--- src/rtl/maxpool_pkg.sv ---
// Shared types and default widths for the max-pool sequencer.
package maxpool_pkg;

    localparam int DATA_W_DEF = 21;
    localparam int ADDR_W_DEF = 12;
    localparam int DIM_W_DEF  = 8;
    localparam int MAX_K      = 15;
    localparam int K_W        = $clog2(MAX_K + 1);

    typedef enum logic [2:0] {
        IDLE,
        CHECK,
        READ,
        DRAIN,
        WRITE,
        FIN
    } state_t;

endpackage

--- src/rtl/maxpool_win_acc.sv ---
// Signed running-max accumulator for one pooling window; 'first' reloads it.
module maxpool_win_acc #(
    parameter int DATA_W = 21
) (
    input  logic                     clk,
    input  logic                     reset,
    input  logic                     first,
    input  logic                     valid,
    input  logic signed [DATA_W-1:0] din,
    output logic signed [DATA_W-1:0] acc
);

    // Strict greater-than: ties keep the earlier sample.
    always_ff @(posedge clk) begin
        if (reset) begin
            acc <= '0;
        end else if (valid && (first || (din > acc))) begin
            acc <= din;
        end
    end

endmodule

--- src/rtl/maxpool_seq_ctrl.sv ---
// Non-overlapping KxK max-pool sequencer over a 1-cycle-latency source RAM.
// Build option: define MAXPOOL_RELU_EN to clamp negative pooled results to zero.
//
// state | meaning
// IDLE  | waiting for start
// CHECK | validate latched config, init pointers
// READ  | one source read per cycle, K*K reads
// DRAIN | last read data lands in accumulator
// WRITE | hold result until wr_ready
// FIN   | done pulse, back to IDLE
module maxpool_seq_ctrl
    import maxpool_pkg::*;
#(
    parameter int DATA_W = DATA_W_DEF,
    parameter int ADDR_W = ADDR_W_DEF,
    parameter int DIM_W  = DIM_W_DEF
) (
    input  logic                     clk,
    input  logic                     reset,
    input  logic                     start,
    input  logic [DIM_W-1:0]         cfg_width,
    input  logic [DIM_W-1:0]         cfg_height,
    input  logic [3:0]               cfg_k,
    input  logic [ADDR_W-1:0]        cfg_src_base,
    input  logic [ADDR_W-1:0]        cfg_dst_base,
    output logic                     busy,
    output logic                     done,
    output logic                     err_cfg,
    output logic                     rd_en,
    output logic [ADDR_W-1:0]        rd_addr,
    input  logic signed [DATA_W-1:0] rd_data,
    output logic                     wr_en,
    output logic [ADDR_W-1:0]        wr_addr,
    output logic signed [DATA_W-1:0] wr_data,
    input  logic                     wr_ready
);

    state_t state, state_nx;

    logic [K_W-1:0]    k_q, kx, ky;
    logic [DIM_W-1:0]  w_q, h_q;
    logic [ADDR_W-1:0] src_q, dst_q;
    logic [ADDR_W-1:0] line_ptr, win_base, row_next, line_nx, col_nx;
    logic [DIM_W:0]    col_pos, row_pos, k_ext, k2;
    logic              cfg_bad, kx_last, ky_last, col_last, row_last;
    logic              rd_vld_q, rd_first_q;
    logic signed [DATA_W-1:0] acc;

    assign k_ext    = (DIM_W+1)'(k_q);
    assign k2       = {k_ext[DIM_W-1:0], 1'b0};
    assign cfg_bad  = (k_q == '0) || (k_ext > {1'b0, w_q}) || (k_ext > {1'b0, h_q});
    assign kx_last  = (kx == k_q - K_W'(1));
    assign ky_last  = (ky == k_q - K_W'(1));
    // Another window fits only if its right/bottom edge stays inside the map.
    assign col_last = (col_pos + k2) > {1'b0, w_q};
    assign row_last = (row_pos + k2) > {1'b0, h_q};
    assign line_nx  = line_ptr + ADDR_W'(w_q);
    assign col_nx   = win_base + ADDR_W'(k_q);

    always_ff @(posedge clk) begin
        if (reset) state <= IDLE;
        else       state <= state_nx;
    end

    always_comb begin
        state_nx = state;
        busy     = 1'b0;
        done     = 1'b0;
        err_cfg  = 1'b0;
        rd_en    = 1'b0;
        wr_en    = 1'b0;
        case (state)
            IDLE:  if (start) state_nx = CHECK;
            CHECK: begin
                busy = 1'b1;
                if (cfg_bad) begin
                    done     = 1'b1;
                    err_cfg  = 1'b1;
                    state_nx = IDLE;
                end else begin
                    state_nx = READ;
                end
            end
            READ: begin
                busy  = 1'b1;
                rd_en = 1'b1;
                if (kx_last && ky_last) state_nx = DRAIN;
            end
            DRAIN: begin
                busy     = 1'b1;
                state_nx = WRITE;
            end
            WRITE: begin
                busy  = 1'b1;
                wr_en = 1'b1;
                if (wr_ready) state_nx = (col_last && row_last) ? FIN : READ;
            end
            FIN: begin
                done     = 1'b1;
                state_nx = IDLE;
            end
            default: state_nx = IDLE;
        endcase
    end

    always_ff @(posedge clk) begin
        if (reset) begin
            k_q <= '0; w_q <= '0; h_q <= '0; src_q <= '0; dst_q <= '0;
            kx <= '0; ky <= '0; col_pos <= '0; row_pos <= '0;
            line_ptr <= '0; win_base <= '0; row_next <= '0;
            rd_addr <= '0; wr_addr <= '0;
            rd_vld_q <= 1'b0; rd_first_q <= 1'b0;
        end else begin
            rd_vld_q   <= rd_en;
            rd_first_q <= rd_en && (kx == '0) && (ky == '0);
            case (state)
                IDLE: if (start) begin
                    k_q <= cfg_k; w_q <= cfg_width; h_q <= cfg_height;
                    src_q <= cfg_src_base; dst_q <= cfg_dst_base;
                end
                CHECK: begin
                    kx <= '0; ky <= '0; col_pos <= '0; row_pos <= '0;
                    line_ptr <= src_q; win_base <= src_q; row_next <= src_q;
                    rd_addr <= src_q; wr_addr <= dst_q;
                end
                READ: begin
                    if (kx_last) begin
                        kx <= '0;
                        if (ky_last) begin
                            ky <= '0;
                            // The left-most window's bottom line + W is the next output row start.
                            if (col_pos == '0) row_next <= line_nx;
                        end else begin
                            ky       <= ky + K_W'(1);
                            line_ptr <= line_nx;
                            rd_addr  <= line_nx;
                        end
                    end else begin
                        kx      <= kx + K_W'(1);
                        rd_addr <= rd_addr + ADDR_W'(1);
                    end
                end
                WRITE: if (wr_ready) begin
                    wr_addr <= wr_addr + ADDR_W'(1);
                    if (col_last) begin
                        col_pos  <= '0;
                        row_pos  <= row_pos + k_ext;
                        win_base <= row_next;
                        line_ptr <= row_next;
                        rd_addr  <= row_next;
                    end else begin
                        col_pos  <= col_pos + k_ext;
                        win_base <= col_nx;
                        line_ptr <= col_nx;
                        rd_addr  <= col_nx;
                    end
                end
                default: ;
            endcase
        end
    end

    maxpool_win_acc #(.DATA_W(DATA_W)) u_win_acc (
        .clk   (clk),
        .reset (reset),
        .first (rd_first_q),
        .valid (rd_vld_q),
        .din   (rd_data),
        .acc   (acc)
    );

`ifdef MAXPOOL_RELU_EN
    assign wr_data = acc[DATA_W-1] ? '0 : acc;
`else
    assign wr_data = acc;
`endif

endmodule

--- config.mk ---
export PLATFORM = asap7
export DESIGN_NAME = maxpool_seq_ctrl
export DESIGN_NICKNAME = d
export VERILOG_FILES = /design/src/rtl/maxpool_pkg.sv /design/src/rtl/maxpool_win_acc.sv /design/src/rtl/maxpool_seq_ctrl.sv
export SDC_FILE = /design/constraint.sdc
export NUM_CORES = 1
export LEC_CHECK = 0
export BUFFER_PORTS_ARGS = -buffer_cell BUFx2_ASAP7_75t_R
export CAP_MARGIN = 20
export CORE_ASPECT_RATIO = 0.5
export CORE_UTILIZATION = 40
export CORNER = BC
export CTS_CLUSTER_SIZE = 24
export DETAILED_ROUTE_END_ITERATION = 7
export PLACE_DENSITY = 0.64
export SYNTH_ARGS = -nofsm -noshare
export SYNTH_HDL_FRONTEND = slang
export SYNTH_SLANG_ARGS = --single-unit
--- constraint.sdc ---
# times in ps, capacitances in fF
create_clock -name clk -period 470 [get_ports clk]
set_clock_uncertainty 15 [all_clocks]
set_input_delay 23.5 -clock clk [delete_from_list [all_inputs] [get_ports clk]]
set_output_delay 23.5 -clock clk [all_outputs]
set_load 5 [all_outputs]
# Word-level counts from Yosys, hierarchy flattened
# Cells that the tools add are included.
[word_totals]
out_inout_bits = 50
regBits = 156
[classes]
n_eq_ne = 16
add_sub_neg = 11
n_mux = 37
n_reduce_logical = 25
order_cmp = 5
[ops]
columns = ["cell", "n"]
rows = [
  ["$mux W12", 9],
  ["$pmux W12 S2", 3],
  ["$pmux W12 S3", 2],
  ["$mux W9", 4],
  ["$pmux W9 S2", 2],
  ["$add A12 B1 Y12 const B", 2],
  ["$gt A21 B21 Y1", 1],
  ["$add A9 B4 Y9", 2],
  ["$add A9 B5 Y9", 2],
  ["$gt A9 B8 Y1", 2],
  ["$gt A4 B8 Y1", 2],
  ["$ne A2 B2 Y1 const B", 8],
  ["$pmux W4 S2", 2],
  ["$pmux W3 S5", 1],
  ["$add A12 B4 Y12", 1],
  ["$add A12 B8 Y12", 1],
  ["$logic_not A4 Y1", 3],
  ["$mux W3", 4],
  ["$mux W4", 3],
  ["$logic_not A9 Y1", 1],
  ["$reduce_and A3 Y1", 3],
  ["$add A4 B1 Y4 const B", 2],
  ["$eq A4 B4 Y1", 2],
  ["$reduce_and A4 Y1", 2],
  ["15 further kinds", 30],
]

# Depth between registers and ports, before layout
# Gate-level depths: netlist of run 1.
[depth]
word_depth = 6
mapped_depth = 17

# By module
# Synthesis of run 1 repeated with hierarchy kept, for this count alone.
[hier_totals]
hier_cells = 1134
hier_area_um2 = 146.616
[modules_own_cells]
columns = ["module", "n_inst", "cells_each", "area_each_um2", "seq_area_each_um2"]
rows = [
  ["maxpool_seq_ctrl", 1, 978, 126.598, 39.366],
  ["maxpool_win_acc", 1, 156, 20.018, 6.124],
]

# Worst setup path before layout of run 1
# OpenSTA, ideal clock, no wires.
[synth_path]
path_kind = "flip-flop to flip-flop"
from = "register k_q[0]"
to = "register rd_addr[1]"
path_slack_ps = 88.1
setup_ps = 15.2
arrival_time_ps = 351.7
stages_incl_launch_ff = 15
path_cell_list = "DFFHQNx1 BUFx6f BUFx2 OR2x2 FAx1 OR2x2 OA211x2 OA21x2 OR3x1 AND4x1 OA21x2 BUFx3 OAI21x1 AO32x1 OA31x2"
[synth_between]
elab_chain_cells = 5
word_cells_on_any_way = 12
[synth_rtl]
columns = ["item", "line_no", "text"]
rows = [
  ["start, declared", "maxpool_seq_ctrl.sv:40", "logic [K_W-1:0] k_q, kx, ky;"],
  ["start signal, assigned", "maxpool_seq_ctrl.sv:118", "k_q <= cfg_k; w_q <= cfg_width; h_q <= cfg_height;"],
  ["$add A9 B5 Y9", "maxpool_seq_ctrl.sv:55", "assign col_last = (col_pos + k2) > {1'b0, w_q};"],
  ["$gt A9 B8 Y1", "maxpool_seq_ctrl.sv:55", ""],
  ["$mux W12", "maxpool_seq_ctrl.sv:145", "if (col_last) begin"],
  ["$mux W12", "maxpool_seq_ctrl.sv:143", "WRITE: if (wr_ready) begin"],
  ["$pmux W12 S3", "maxpool_seq_ctrl.sv:116", "case (state)"],
  ["end signal, assigned", "maxpool_seq_ctrl.sv:124", "rd_addr <= src_q; wr_addr <= dst_q;"],
  ["end signal, assigned", "maxpool_seq_ctrl.sv:140", "rd_addr <= rd_addr + ADDR_W'(1);"],
  ["end signal, assigned", "maxpool_seq_ctrl.sv:150", "rd_addr <= row_next;"],
  ["end, declared", "maxpool_seq_ctrl.sv:30", "output logic [ADDR_W-1:0] rd_addr,"],
]
# Parallel ways exist; a longest one is shown, timed or not. The select of a mux whose other input is x is not followed.
# A chain may end at the register's enable or synchronous reset.

# Worst setup path in the final report of run 1
[layout_path]
from = "register col_pos[1]"
to = "register rd_addr[1]"
[layout_between]
elab_chain_cells = 5
[layout_rtl]
columns = ["item", "line_no", "text"]
rows = [
  ["start, declared", "maxpool_seq_ctrl.sv:44", "logic [DIM_W:0] col_pos, row_pos, k_ext, k2;"],
  ["start signal, assigned", "maxpool_seq_ctrl.sv:152", "col_pos <= col_pos + k_ext;"],
  ["$add A9 B5 Y9", "maxpool_seq_ctrl.sv:55", ""],
  ["$gt A9 B8 Y1", "maxpool_seq_ctrl.sv:55", ""],
  ["$mux W12", "maxpool_seq_ctrl.sv:145", ""],
  ["$mux W12", "maxpool_seq_ctrl.sv:143", ""],
  ["$pmux W12 S3", "maxpool_seq_ctrl.sv:116", ""],
]
# Every way passes these cells. The select of a mux whose other input is x is not followed.

==> results.md, run 1 <==
- The run finished with clean final reports.
- The final design area excluding fillers is 181 sq um.
- The wire length of the first global-routing pass is ~5700 microns.
- At the end of the flow the core is filled with cells to 49.1%.
- Entering global routing, the biggest net connects 55 pins.
- The via count of the first global-routing pass was 11300.
- The peak fanout along the critical path is 16.
- The setup TNS is 0 ps.
- The initial standard-cell utilization of the core is about two fifths.
- The number of endpoints with negative hold slack in the final report is 0.
- The final hold slack is about 3 ps.
- Detailed routing placed a total of 315 microns of wire on M4.
- The startpoint class of the critical path is a register.
- Derived from the worst setup path, the maximum achievable clock frequency is roughly 2500 MHz.
- The filler cell count is 1855.
- In this run the remaining antenna-violating nets after routing total 0.
- The signal arrival time at the worst endpoint is 436 ps.
- The sort of element at the end of the critical path is a register.
- The number of stages on the worst hold path is 5.
- For this block, the via count after detailed routing is 12200.
- The aggregate global-route resource usage is 9.50%.
- The repair_antennas step left the layout with diodes totalling 0.
- The clock tree from TritonCTS is built.
- The path class of the tightest hold or removal check is primary input to register.
- The placeable core area is 370 sq um.
- In the final design database the tool counted 1557 nets.
- The mapped cell area is 151 sq um.
- At the pin with the least slew margin, the transition time is 140 ps.
- After synthesis, the largest family of logic cells by area is compound AO/OA/AOI/OAI gates.
- The buffer cell driving the clock tree root is BUFx8.
- Across all register-to-register paths, the minimum setup slack is 72 ps.
- The number of levels the H-tree was split into is 4.
- Dividing the final minimum period by the clock period gives 84.7%.
- The routed wire length is 3650 microns.
- The part of the Yosys area used for sequential elements is 30.2%.
- Cells with a size suffix above 1 make up 49.2% of the layout.
- The area growth from synthesis to layout is 20.3%.
- The setup slack at placement is 77.6 ps.
- For the finished layout, the period the worst path requires is 398 ps.
- The routed length on M3 is 1780 microns.
- Setup repair after global routing left no endpoint under its margin.
- The post-synthesis instance total is approximately 1200.
- The leftover overflow at the end of global routing is 0.
- The overall die area is 463 sq um.
- The total of flip-flops plus latches after synthesis is roughly 160.
- The placement row count is 50.
- The kind of critical path is register to register.
- The number of warnings printed during yosys synthesis is 1.
- The detailed router's first-iteration violation count is 242.
- In this run the tool buffered the top-level ports with 118 buffer cells.
- The count of clock tree sinks is 156.
- The final count of negative-setup-slack endpoints is 0.
- After detailed routing, the number of vias per cell comes to 7.55.
- In the synthesized netlist the dominant register cell turns out to be DFFHQNx1.
- The fraction of the mapped netlist area in compound gates is 26.8%.
- IR analysis of the VDD net gives a maximum drop of 5520 uV.
- For this run, design rule violations remaining after detail routing come to 0.
- After Yosys synthesis, full adders, half adders and majority gates account for 4.02% of the synthesized area.
- The worst pin sits at a relative slew slack of 56.3%.
- The placed wire-length estimate after detailed placement is between 2000 and 3000 microns.
- The width of the die is 29.5 microns.
- The placed instances occupy a cell area of 158 sq um.
- The die extent in y is 15.7 microns.
- The total routed wire length on the M2 layer is between 1000 and 1500 microns.
- The average cell area after synthesis is 0.126 sq um.
- Summed over all cells, the static leakage comes to 121 nW.
- The data required time at the worst endpoint is 508 ps.
- The clock passes through at most 2 buffers.
- After detailed routing, the average wire length per cell comes to 2.26 microns.
- 119 I/O pins were placed.
- Counting every net in the synthesized netlist gives roughly 1300.
- Dividing total power by cell area gives a power density of 17200 nW/um^2.
- Max-cap violations in this run came to 0.
- The first TritonRoute pass finished after 4 iterations.
- Of the total synthesized cell area, the portion taken by AND, OR, NAND and NOR gates is 23.8%.
- In the layout the commonest cells are BUFx2, DFFHQNx1, NAND2x1.
- For this run, asynchronously set or reset flops after synthesis account for 0%.
- Buffers inserted during clock tree synthesis total 17.
- The number of distinct standard cells referenced by the synthesized netlist is 42.
- The area share of xor/xnor cells in the synthesized design is 7.78%.
- After clock tree synthesis, the clock-pin slew on the worst setup and hold paths is 14 ps.
- The setup slack after layout is around 72 ps.
- The number of instances resized during post-cts repair is 0.
- The leading cell type in the layout, fill and taps excluded is BUFx2.
- The latest clock arrival within the worst-skew pair is roughly 62 ps.
- At the end of routability-driven placement, the weighted congestion stood at 0.568.
- The number of slew-limit violations in the final report is 0.
- Measured in cells, the most critical reg-to-reg path has a length of 11.
- Post-CTS timing repair inserted 0 buffers for setup.
-- final timing paths --
kind                 endpoint          start
setup / recovery   rd_addr[1]     col_pos[1]
hold / removal         h_q[4]  cfg_height[4]
setup reg to reg   rd_addr[1]     col_pos[1]
hold reg to reg   row_next[5]    row_next[5]
-- kinds of logic (layout without fill, tap and decap cells) --
kind of cell    Yosys count  after routing
simple gates            397            397
xor+xnor                 73             73
compound gates          339            339
buf+inv                 194            484
flops                   156            156
fa+ha+maj                39             39
-- state kept, by name, indices dropped and copies added (netlist names), 12 cells and up --
register and count:
src_q 12, dst_q 12, line_ptr 12, wr_addr 12
win_base 12, rd_addr 12, row_next 12, u_win_acc.acc 21
-- critical path, cell delays in order (launching register included) --
cell	delay, ps
DFFHQNx1	58
OR2x2	28
FAx1	50
OR2x2	26
OAI21x1	11
OR3x1	26
AO221x1	23
OR4x1	35
OA21x2	34
OR3x1	30
AO32x1	30
OA31x2	19
-- cell usage after synthesis (3+ instances only) --
| library cell | instances | share of area [%] |
|---|---|---|
| AOI21x1 | 23 | 1.8 |
| AOI22x1 | 5 | 0.48 |
| MAJx2 | 26 | 2.3 |
| OA21x2 | 46 | 3.1 |
| AND4x1 | 17 | 1.2 |
| OA31x2 | 3 | 0.44 |
| BUFx3 | 7 | 0.41 |
| AND5x1 | 3 | 0.23 |
| OA22x2 | 6 | 0.58 |
| FAx1 | 13 | 1.8 |
| INVx1 | 110 | 3.2 |
| AO32x1 | 5 | 0.39 |
| AND2x2 | 43 | 2.5 |
| NOR2x1 | 43 | 2.5 |
| AND3x1 | 33 | 1.9 |
| AO22x1 | 14 | 1.2 |
| OR4x1 | 21 | 1.4 |
| OAI21x1 | 27 | 2.1 |
| DFFHQNx1 | 156 | 30 |
| OR2x2 | 29 | 1.7 |
| XNOR2x2 | 44 | 4.7 |
| BUFx2 | 75 | 3.6 |
| OR3x1 | 67 | 3.9 |
| NAND2x1 | 133 | 7.7 |
| XOR2x2 | 28 | 3.0 |
| NOR3x1 | 4 | 0.43 |
| AO221x1 | 10 | 0.97 |
| AOI211x1 | 19 | 2.2 |
| AO21x1 | 48 | 2.8 |
| OA211x2 | 123 | 9.5 |
-- per-layer routing --
metal  up-vias  GRT usage [%]  share of wire (%)
M3         688           19.6                 49
M5           0           2.17                2.9
M6           0              0                  0
M1        4718              -                  -
M4         123           2.14                8.6
M7           -              0                  0
M2        6654           22.1                 40
-- layout make-up --
class / instances / area (sq um) / area share (%)
clock buffers: 23 / 6.43 / 3.55
clock inverters: 9 / 1.50 / 0.828
inverters: 110 / 4.83 / 2.66
multi-input cells: 848 / 94.1 / 51.9
flip-flops and latches: 156 / 45.5 / 25.1
well taps: 126 / 3.67 / 2.03
repair buffers: 342 / 25.4 / 14.0
-- power breakdown --
part / internal, mW / total [mW] / switching, mW / leakage, nW
Clock: 0.404 / 0.650 / 0.246 / 7.09
Sequential: 0.747 / 0.935 / 0.188 / 25.4
Combinational: 0.769 / 1.54 / 0.770 / 88.1
-- stage by stage --
stage               instances  power [mW]
finish                   1614        3.12
global route             1614        3.21
CTS                      1609        3.11
detailed placement       1377        2.39
global placement         1377        2.39
floorplan                1198        2.20
-- timing repair --
item	4_1_cts	5_1_grt
hold buffers	200	5
hold endpoints to repair	72	5
endpoints found under the setup margin	0	0
No activity file was read; power rests on OpenSTA's default activity.
==> run 2, diff against run 1 <==
--- a/config.mk
+++ b/config.mk
@@ -5,6 +5,7 @@
 export SDC_FILE = /design/constraint.sdc
 export NUM_CORES = 1
 export LEC_CHECK = 0
+export ABC_AREA = 1
 export BUFFER_PORTS_ARGS = -buffer_cell BUFx2_ASAP7_75t_R
 export CAP_MARGIN = 20
 export CORE_ASPECT_RATIO = 0.5
@@ -12,7 +13,7 @@
 export CORNER = BC
 export CTS_CLUSTER_SIZE = 24
 export DETAILED_ROUTE_END_ITERATION = 7
-export PLACE_DENSITY = 0.64
+export PLACE_DENSITY = 0.66
 export SYNTH_ARGS = -nofsm -noshare
 export SYNTH_HDL_FRONTEND = slang
 export SYNTH_SLANG_ARGS = --single-unit
==> constraint.sdc (replaced) <==
# times in ps, capacitances in fF
create_clock -name clk -period 345 [get_ports clk]
set_clock_uncertainty 15 [all_clocks]
set_input_delay 17.25 -clock clk [delete_from_list [all_inputs] [get_ports clk]]
set_output_delay 17.25 -clock clk [all_outputs]
set_load 5 [all_outputs]
==> results.md, run 2 <==
- The fraction of synthesis flops using an asynchronous set or reset pin is 0% (unchanged).
- The actual transition at the worst max-transition pin was 139 ps (-0.565 ps).
- The number of placed instances, taps included is 1556 (+13%).
- The final standard cell count with taps included and fillers excluded is 1867 (+16%).
- The peak fanout along the critical path is 4 (-12).
- After synthesis, the largest family of logic cells by area is compound AO/OA/AOI/OAI gates.
- The kind of critical path is register to register.
- The largest net degree at the start of global routing came to 52 (-5.5%).
- The startpoint class of the critical path is a register.
- Setup repair after global routing could not meet its margin everywhere.
- The width of the die is 30.4 microns (+3.1%).
- The mean number of vias per cell is 6.88 (-8.9%).
- The number of flip-flops in the largest register is 21 (unchanged).
- The depth of the worst register-to-register path is 19 (+8).
- The final hold slack is 2.91 ps (-0.0640 ps).
- The final reports fail on setup timing.
- The latest clock arrival within the worst-skew pair was 66 ps (+4 ps).
- The fraction of power spent switching nets is 42.3% (+3.7 points).
- The via count of the first global-routing pass came to 12700 (+12%).
- By area the synthesized netlist is led by DFFHQNx1, AOI21x1, NAND2x1.
- The part of the Yosys area used for sequential elements is 28.3% (-1.9 points).
- The number of warnings printed during yosys synthesis is 1 (unchanged).
- The antenna diode instance count came to 0 (unchanged).
- The area growth from synthesis to layout is 25.7%.
- The fraction of the mapped netlist area in compound gates is 29.0% (+2.2 points).
- The signal arrival time at the worst endpoint is 379 ps (-57 ps).
- The internal power consumption was 2.96 mW (+54%).
- The setup slack after layout is -1.98 ps (-74.1 ps).
- The total vias in the final route is 12800 (+5.4%).
- The leftover overflow at the end of global routing is 0 (unchanged).
- The power density normalized to cell area was 25300 nW/um^2 (+47%).
- The number of iterations in the first detailed-routing pass was 6 (+2).
- The aggregate global-route resource usage is 9.40% (-0.10 points).
- The post-synthesis instance total is 1324 (+11%).
- The switching power is 2.17 mW (+80%).
- The post-route antenna net violation count is 0 (unchanged).
- The TritonCTS buffer count is 17 (unchanged).
- The final-stage net count is 1805 (+16%).
- The area share of xor/xnor cells in the synthesized design is 5.90% (-1.9 points).
- The basic-gate share of the synthesized area counting and, or, nand and nor cells is 26.3% (+2.5 points).
- The number of levels the H-tree was split into came to 4 (unchanged).
- The initial standard-cell utilization of the core is 40.5% (-0.31 points).
- The core utilization of the finished layout is 50.9% (+1.8 points).
- The mapped cell area is 161 sq um (+6.7%).
- The number of stages on the worst hold path is 6 (+1).
- The average cell area after synthesis is 0.121 sq um (-3.5%).
- The reported leakage power is 133 nW (+9.9%).
- The overall die area is 491 sq um (+6.0%).
- The instance area at placement came to 173 sq um (+9.3%).
- The placed wire-length estimate after detailed placement is 2650 microns (+5.1%).
- The peak clock frequency supported by timing is 2880 MHz (+15%).
- The clock tree from TritonCTS is built.
- The die extent in y came to 16.2 microns (+2.9%).
- The share of synthesized cell area in full adder, half adder and majority cells was 2.30% (-1.7 points).
- The library cell used most frequently in the layout, excluding fill and tap cells, is BUFx2.
- The placeable core area came to 397 sq um (+7.5%).
- The wire length of the first global-routing pass is 6040 microns (+6.7%).
- The tightest slew margin relative to the limit was 56.5% (+0.18 points).
- The total of flip-flops plus latches after synthesis is 156 (unchanged).
- The number of buffer cells added on primary ports is 118 (unchanged).
- The critical path's slowest cell is DFFHQNx1.
- The count of unresolved DRC violations after routing is 0 (unchanged).
- The detailed router's first-iteration violation count is 164 (-32%).
- Ranked by flip-flop count, first place goes to u_win_acc.acc.
- The final count of negative-setup-slack endpoints was 11 (+11).
- The number of maximum-capacitance violations came to 0 (unchanged).
- The part of the total power dissipated in combinational logic is 56.5% (+7.2 points).
- The power share of the clock group is 19.0% (-1.8 points).
- The placement row count is 52 (+4.0%).
- The routability congestion estimate from global placement is 0.575 (+1.1%).
- The routed wire length came to 3740 microns (+2.7%).
- The area fraction of the dominant cell type after synthesis was 28.3% (-1.9 points).
- The run finished, with violations left.
- The count of clock tree sinks is 156 (unchanged).
- The time the final worst path needs with I/O delays and setup is 347 ps (-50.9 ps).
- The count of pins on the block boundary is 119 (unchanged).
- The buffer cell driving the clock tree root is BUFx8.
- The setup TNS is -10.7 ps (-10.7 ps).
- The number of slew-limit violations in the final report came to 0 (unchanged).
- The net count after synthesis was 1406 (+9.8%).
- The stage delay of the slowest cell on the critical path was 44 ps (-14 ps).
- The clock slew at the register clock pins of the worst setup and hold paths is 14 ps (about the same).
- The number of endpoints with negative hold slack in the final report is 0 (unchanged).
- The biggest area contributor in the post-synthesis netlist is DFFHQNx1.
- The final cycle utilization of the critical path is 101% (+16 points).
- The worst IR drop on VDD is 9740 uV (+76%).
- The most frequently used cell type in the post-synthesis netlist is INVx1.
- The library cell appearing most often on the critical path is NAND2x2.
- The worst setup path is captured at a register.
- The number of distinct standard cells referenced by the synthesized netlist is 38 (-9.5%).
- The final design area excluding fillers was 202 sq um (+11%).
- The detail-routed net length per standard cell is 2.00 microns (-11%).
- The fraction of final layout cells sized beyond drive strength 1 was 45.4% (-3.7 points).
- The largest buffer count on any clock path was 2 (unchanged).
- The setup slack at placement is 3.28 ps (-74.4 ps).
- In the layout the commonest cells are BUFx2, INVx1, DFFHQNx1.
- The commonest cells after synthesis are INVx1, DFFHQNx1, NAND2x1, AOI21x1, NOR2x1.
- The total power after layout is 5.12 mW (+64%).
- The sequential group share of total power was 24.4% (-5.5 points).
- The data required time at the worst endpoint was 377 ps (-131 ps).
- The signal on the critical path passes through NOR2x2 > INVx2 > FAx1 > BUFx3 > XNOR2x2 > AOI21x1 > NAND2x1 > INVx1 > NAND2x1 > NOR2x1 > NAND3x1 > NOR2x1 > NAND2x2 > NAND2x2 > INVx3 > BUFx6f > NAND2x2 > NAND2x2 > AOI21x1.
- The dominant register cell in the synthesized netlist is DFFHQNx1.
- The worst hold path class is primary input to register.
## run 2: changes by cell type in the layout (fill, tap and decap cells not counted), sizes merged, moves of 26 or more
cell	change
AO21	+31
NOR2	+75
OAI21	+39
AOI21	+91
BUF	+114
OR3	-65
OA211	-64
NAND2	+26
INV	+58
## run 2: cell families after synthesis
kind of cell | after synthesis
compound gates | 415
xor+xnor | 59
fa+ha+maj | 21
buf+inv | 241
flops | 156
simple gates | 432
## run 2: layer usage
layer / track usage [%] / wire [microns] / vias to the layer above
M6: 0 / 0 / 0
M3: 20.7 / 1960 / 617
M2: 20.3 / 1380 / 6942
M4: 1.89 / 268 / 141
M7: 0 / 0 / -
M5: 2.41 / 133 / 0
M1: - / - / 5144
## run 2: area by class of cell
type / count / area [sq um]
Timing Repair Buffer: 454 / 34.9
Inverter: 167 / 7.44
Clock inverter: 7 / 0.700
Tap cell: 131 / 3.82
Multi-Input combinational cell: 927 / 102
Sequential cell: 156 / 45.5
Clock buffer: 25 / 7.48
Fill cell: 1917 / 195
## run 2: timing repair
action / in CTS / in global routing
hold endpoints to repair: 84 / 0
hold buffers: 271 / 0
pin swaps: 1 / 16
cloned: 0 / 2
setup endpoints to repair: 1 / 49
resized for setup: 0 / 10
setup buffers: 1 / 5
## run 2: worst paths after layout
kind	startpoint	endpoint	slack, ps
max reg2reg	k_q[0]	rd_addr[11]	-2
max	k_q[0]	rd_addr[11]	-2
min reg2reg	wr_addr[3]	wr_addr[3]	30
min	cfg_height[0]	h_q[0]	3
## run 2: power groups by stage
stage	sequential [mW]	combinational [mW]	clock, mW
after detailed placement	1.27	2.70	0
final	1.25	2.90	0.976
after global placement	1.27	2.68	0
after CTS	1.25	2.84	0.981
after global routing	1.26	3.01	1.01
after floorplan	1.23	2.33	0
## run 2: critical path: cells and delay by family (launching register included)
family	cells	cell delay, ps
xor+xnor	1	26
compound gates	2	20
flops	1	44
fa+ha+maj	1	41
simple gates	10	110
buf+inv	5	66
==> run 3, diff against run 2 <==
--- a/config.mk
+++ b/config.mk
@@ -13,6 +13,7 @@
 export CORNER = BC
 export CTS_CLUSTER_SIZE = 24
 export DETAILED_ROUTE_END_ITERATION = 7
+export MAX_ROUTING_LAYER = M5
 export PLACE_DENSITY = 0.66
 export SYNTH_ARGS = -nofsm -noshare
 export SYNTH_HDL_FRONTEND = slang
==> results.md, run 3 (synthesis results as in run 2) <==
- The final cycle utilization of the critical path came to 99.9% (-0.70 points).
- The routed length on M3 is 1920 microns (-2.0%).
- The M4 wirelength from detailed routing is 239 microns (-11%).
- The worst register-to-register path ends at rd_addr[0].
- The reported leakage power is 132 nW (-0.17%).
- The startpoint class of the critical path is a register.
- The final standard cell count with taps included and fillers excluded was 1861 (-0.32%).
- The core utilization of the finished layout came to 50.8% (-0.088 points).
- From synthesis to final layout, the design area changed by 25.5%.
- The area of the multi-input gates is 102 sq um (+0.14%).
- The placeable core area is 397 sq um (unchanged).
- The signal arrival time at the worst endpoint is 377 ps (-2 ps).
- The path class of the tightest hold or removal check is primary input to register.
- The setup slack of the most critical reg-to-reg path is 0.4 ps (+2 ps).
- The flow ran to the end, and the final reports show no timing, DRC or antenna violations.
- The total vias in the final route is 12900 (+0.30%).
- The aggregate global-route resource usage is 12.1% (+2.7 points).
- The largest buffer count on any clock path is 2 (unchanged).
- The number of endpoints with negative hold slack in the final report is 0 (unchanged).
- The power density normalized to cell area is 25500 nW/um^2 (+0.42%).
- The post-route antenna net violation count is 0 (unchanged).
- The detail-routed net length per standard cell is 2.00 microns (-0.16%).
- The depth of the worst register-to-register path is 19 (unchanged).
- The placed wire-length estimate after detailed placement is 2650 microns (about the same).
- The antenna diode instance count is 0 (unchanged).
- The number of iterations in the first detailed-routing pass is 4 (-2).
- The tightest slew margin relative to the limit is 45.1% (-11 points).
- The leftover overflow at the end of global routing came to 0 (unchanged).
- The detailed router's first-iteration violation count is 223 (+36%).
- The leading cell type in the layout, fill and taps excluded is BUFx2.
- The final-stage net count was 1800 (-0.28%).
- The source of the worst register-to-register timing path is k_q[0].
- The count of pins on the block boundary is 119 (unchanged).
- The mean number of vias per cell is 6.92 (+0.62%).
- The sequential cell area is 45.5 sq um (unchanged).
- The data required time at the worst endpoint is 378 ps (about the same).
- The instance area at placement is 173 sq um (unchanged).
- The count of clock tree sinks is 156 (unchanged).
- The wire length of the first global-routing pass is 6010 microns (-0.50%).
- The number of levels the H-tree was split into is 4 (unchanged).
- The number of placed instances, taps included is 1556 (unchanged).
- The filler cell count is 1952 (+1.8%).
- The placement row count is 52 (unchanged).
- The worst IR drop on VDD was 8550 uV (-12%).
- The critical path starts at k_q[0].
- The clock slew at the register clock pins of the worst setup and hold paths is 11 ps (-2 ps).
- The latest clock arrival within the worst-skew pair is 62 ps (-3 ps).
- The final design area excluding fillers is 202 sq um (-0.17%).
- The actual transition at the worst max-transition pin was 176 ps (+36.2 ps).
- The peak clock frequency supported by timing was 2900 MHz (+0.70%).
- The number of buffer cells added on primary ports came to 118 (unchanged).
- The overall die area is 491 sq um (unchanged).
- The top register by number of flip-flops is u_win_acc.acc.
- The end of the critical path is rd_addr[0].
- The sort of element at the end of the critical path is a register.
- The number of flip-flops in the largest register is 21 (unchanged).
- The die extent in y is 16.2 microns (unchanged).
- The via count of the first global-routing pass is 12600 (-0.35%).
- The initial standard-cell utilization of the core was 40.5% (unchanged).
- The clock tree from TritonCTS is built.
- The peak fanout along the critical path is 4 (unchanged).
- The worst hold path begins at rd_data[13].
- The width of the die is 30.4 microns (unchanged).
- The routability congestion estimate from global placement is 0.634 (+10%).
- The count of unresolved DRC violations after routing is 0 (unchanged).
- The fraction of final layout cells sized beyond drive strength 1 came to 45.4% (-0.074 points).
- The total routed wire length on the M2 layer is 1430 microns (+3.8%).
- The number of maximum-capacitance violations was 0 (unchanged).
- The final count of negative-setup-slack endpoints is 0 (-11).
- Leaving out fill and tap cells, the most frequent cells in the layout are BUFx2, INVx1, DFFHQNx1.
- The setup TNS was 0 ps (+10.7 ps).
- The largest net degree at the start of global routing is 66 (+27%).
- The kind of critical path is register to register.
- In this run the clock root is driven by a BUFx8.
- The routed wire length is 3720 microns (-0.48%).
- The TritonCTS buffer count is 17 (unchanged).
- The time the final worst path needs with I/O delays and setup came to 345 ps (-2.41 ps).
- Setup repair after global routing could not meet its margin everywhere.
- The number of slew-limit violations in the final report was 0 (unchanged).
[run 3: cell count changes in the layout (fill, tap and decap cells not counted), sizes merged]
cell | previous run | this run
INV | 174 | 171
BUF | 479 | 476
[run 3: what timing repair did]
item	in CTS	in global routing
gates resized for setup	0	6
hold buffers	266	0
hold endpoints to repair	71	0
setup endpoints to repair	0	46
setup buffers	0	7
[run 3: how the worst min path moves through the flow]
stage,endpoint,slack (ps),cells past startpoint
finish,u_win_acc.acc[13],6,7
CTS,u_win_acc.acc[12],3,7
global placement,u_win_acc.acc[13],21,3
detailed placement,u_win_acc.acc[12],22,3
floorplan,u_win_acc.acc[19],5,2
global route,u_win_acc.acc[13],5,7
[run 3: final cells by class]
cell class / count / area share (%)
Clock inverter: 4 / 0.173
Tap cell: 131 / 1.89
Timing Repair Buffer: 449 / 17.0
Inverter: 167 / 3.69
Sequential cell: 156 / 22.5
Clock buffer: 27 / 3.93
Multi-Input combinational cell: 927 / 50.7
[run 3: stage by stage]
stage               total power [mW]  hold slack, ps  setup slack (ps)
floorplan                       3.56            5.14             -17.2
global placement                3.95            21.1              6.00
detailed placement              3.98            21.9            -0.248
CTS                             5.09            2.89            0.0178
global route                    5.29            4.75             -11.7
finish                          5.14            5.69             0.428
[run 3: per-layer routing]
layer | global-route usage (%) | share of wire, % | up-vias
M6 | - | 0 | 0
M2 | 20.2 | 39 | 7010
M4 | 2.10 | 6.4 | 146
M5 | 2.37 | 3.5 | 0
M3 | 20.3 | 52 | 593
M7 | - | 0 | -
M1 | - | - | 5133
[run 3: where the power goes]
group	total, mW	internal, mW	leakage [nW]	switching (mW)
Sequential	1.25	1.04	25.4	0.217
Combinational	2.89	1.27	98.6	1.62
Clock	0.991	0.669	8.23	0.322
Total	5.14	2.98	132	2.16
[run 3: worst max-delay path, cell delays in order, from the launching register on]
cell and delay (ps):
DFFHQNx1 44, NOR2x2 14, INVx2 8, FAx1 42
BUFx3 19, XNOR2x2 26, AOI21x1 10, NAND2x1 10
INVx1 9, NAND2x1 8, NOR2x1 10, NAND3x1 10
NOR2x1 13, NAND2x2 11, NAND2x2 14, INVx3 12
BUFx4f 17, NAND2x1 9, NAND2x1 14, AOI21x1 12
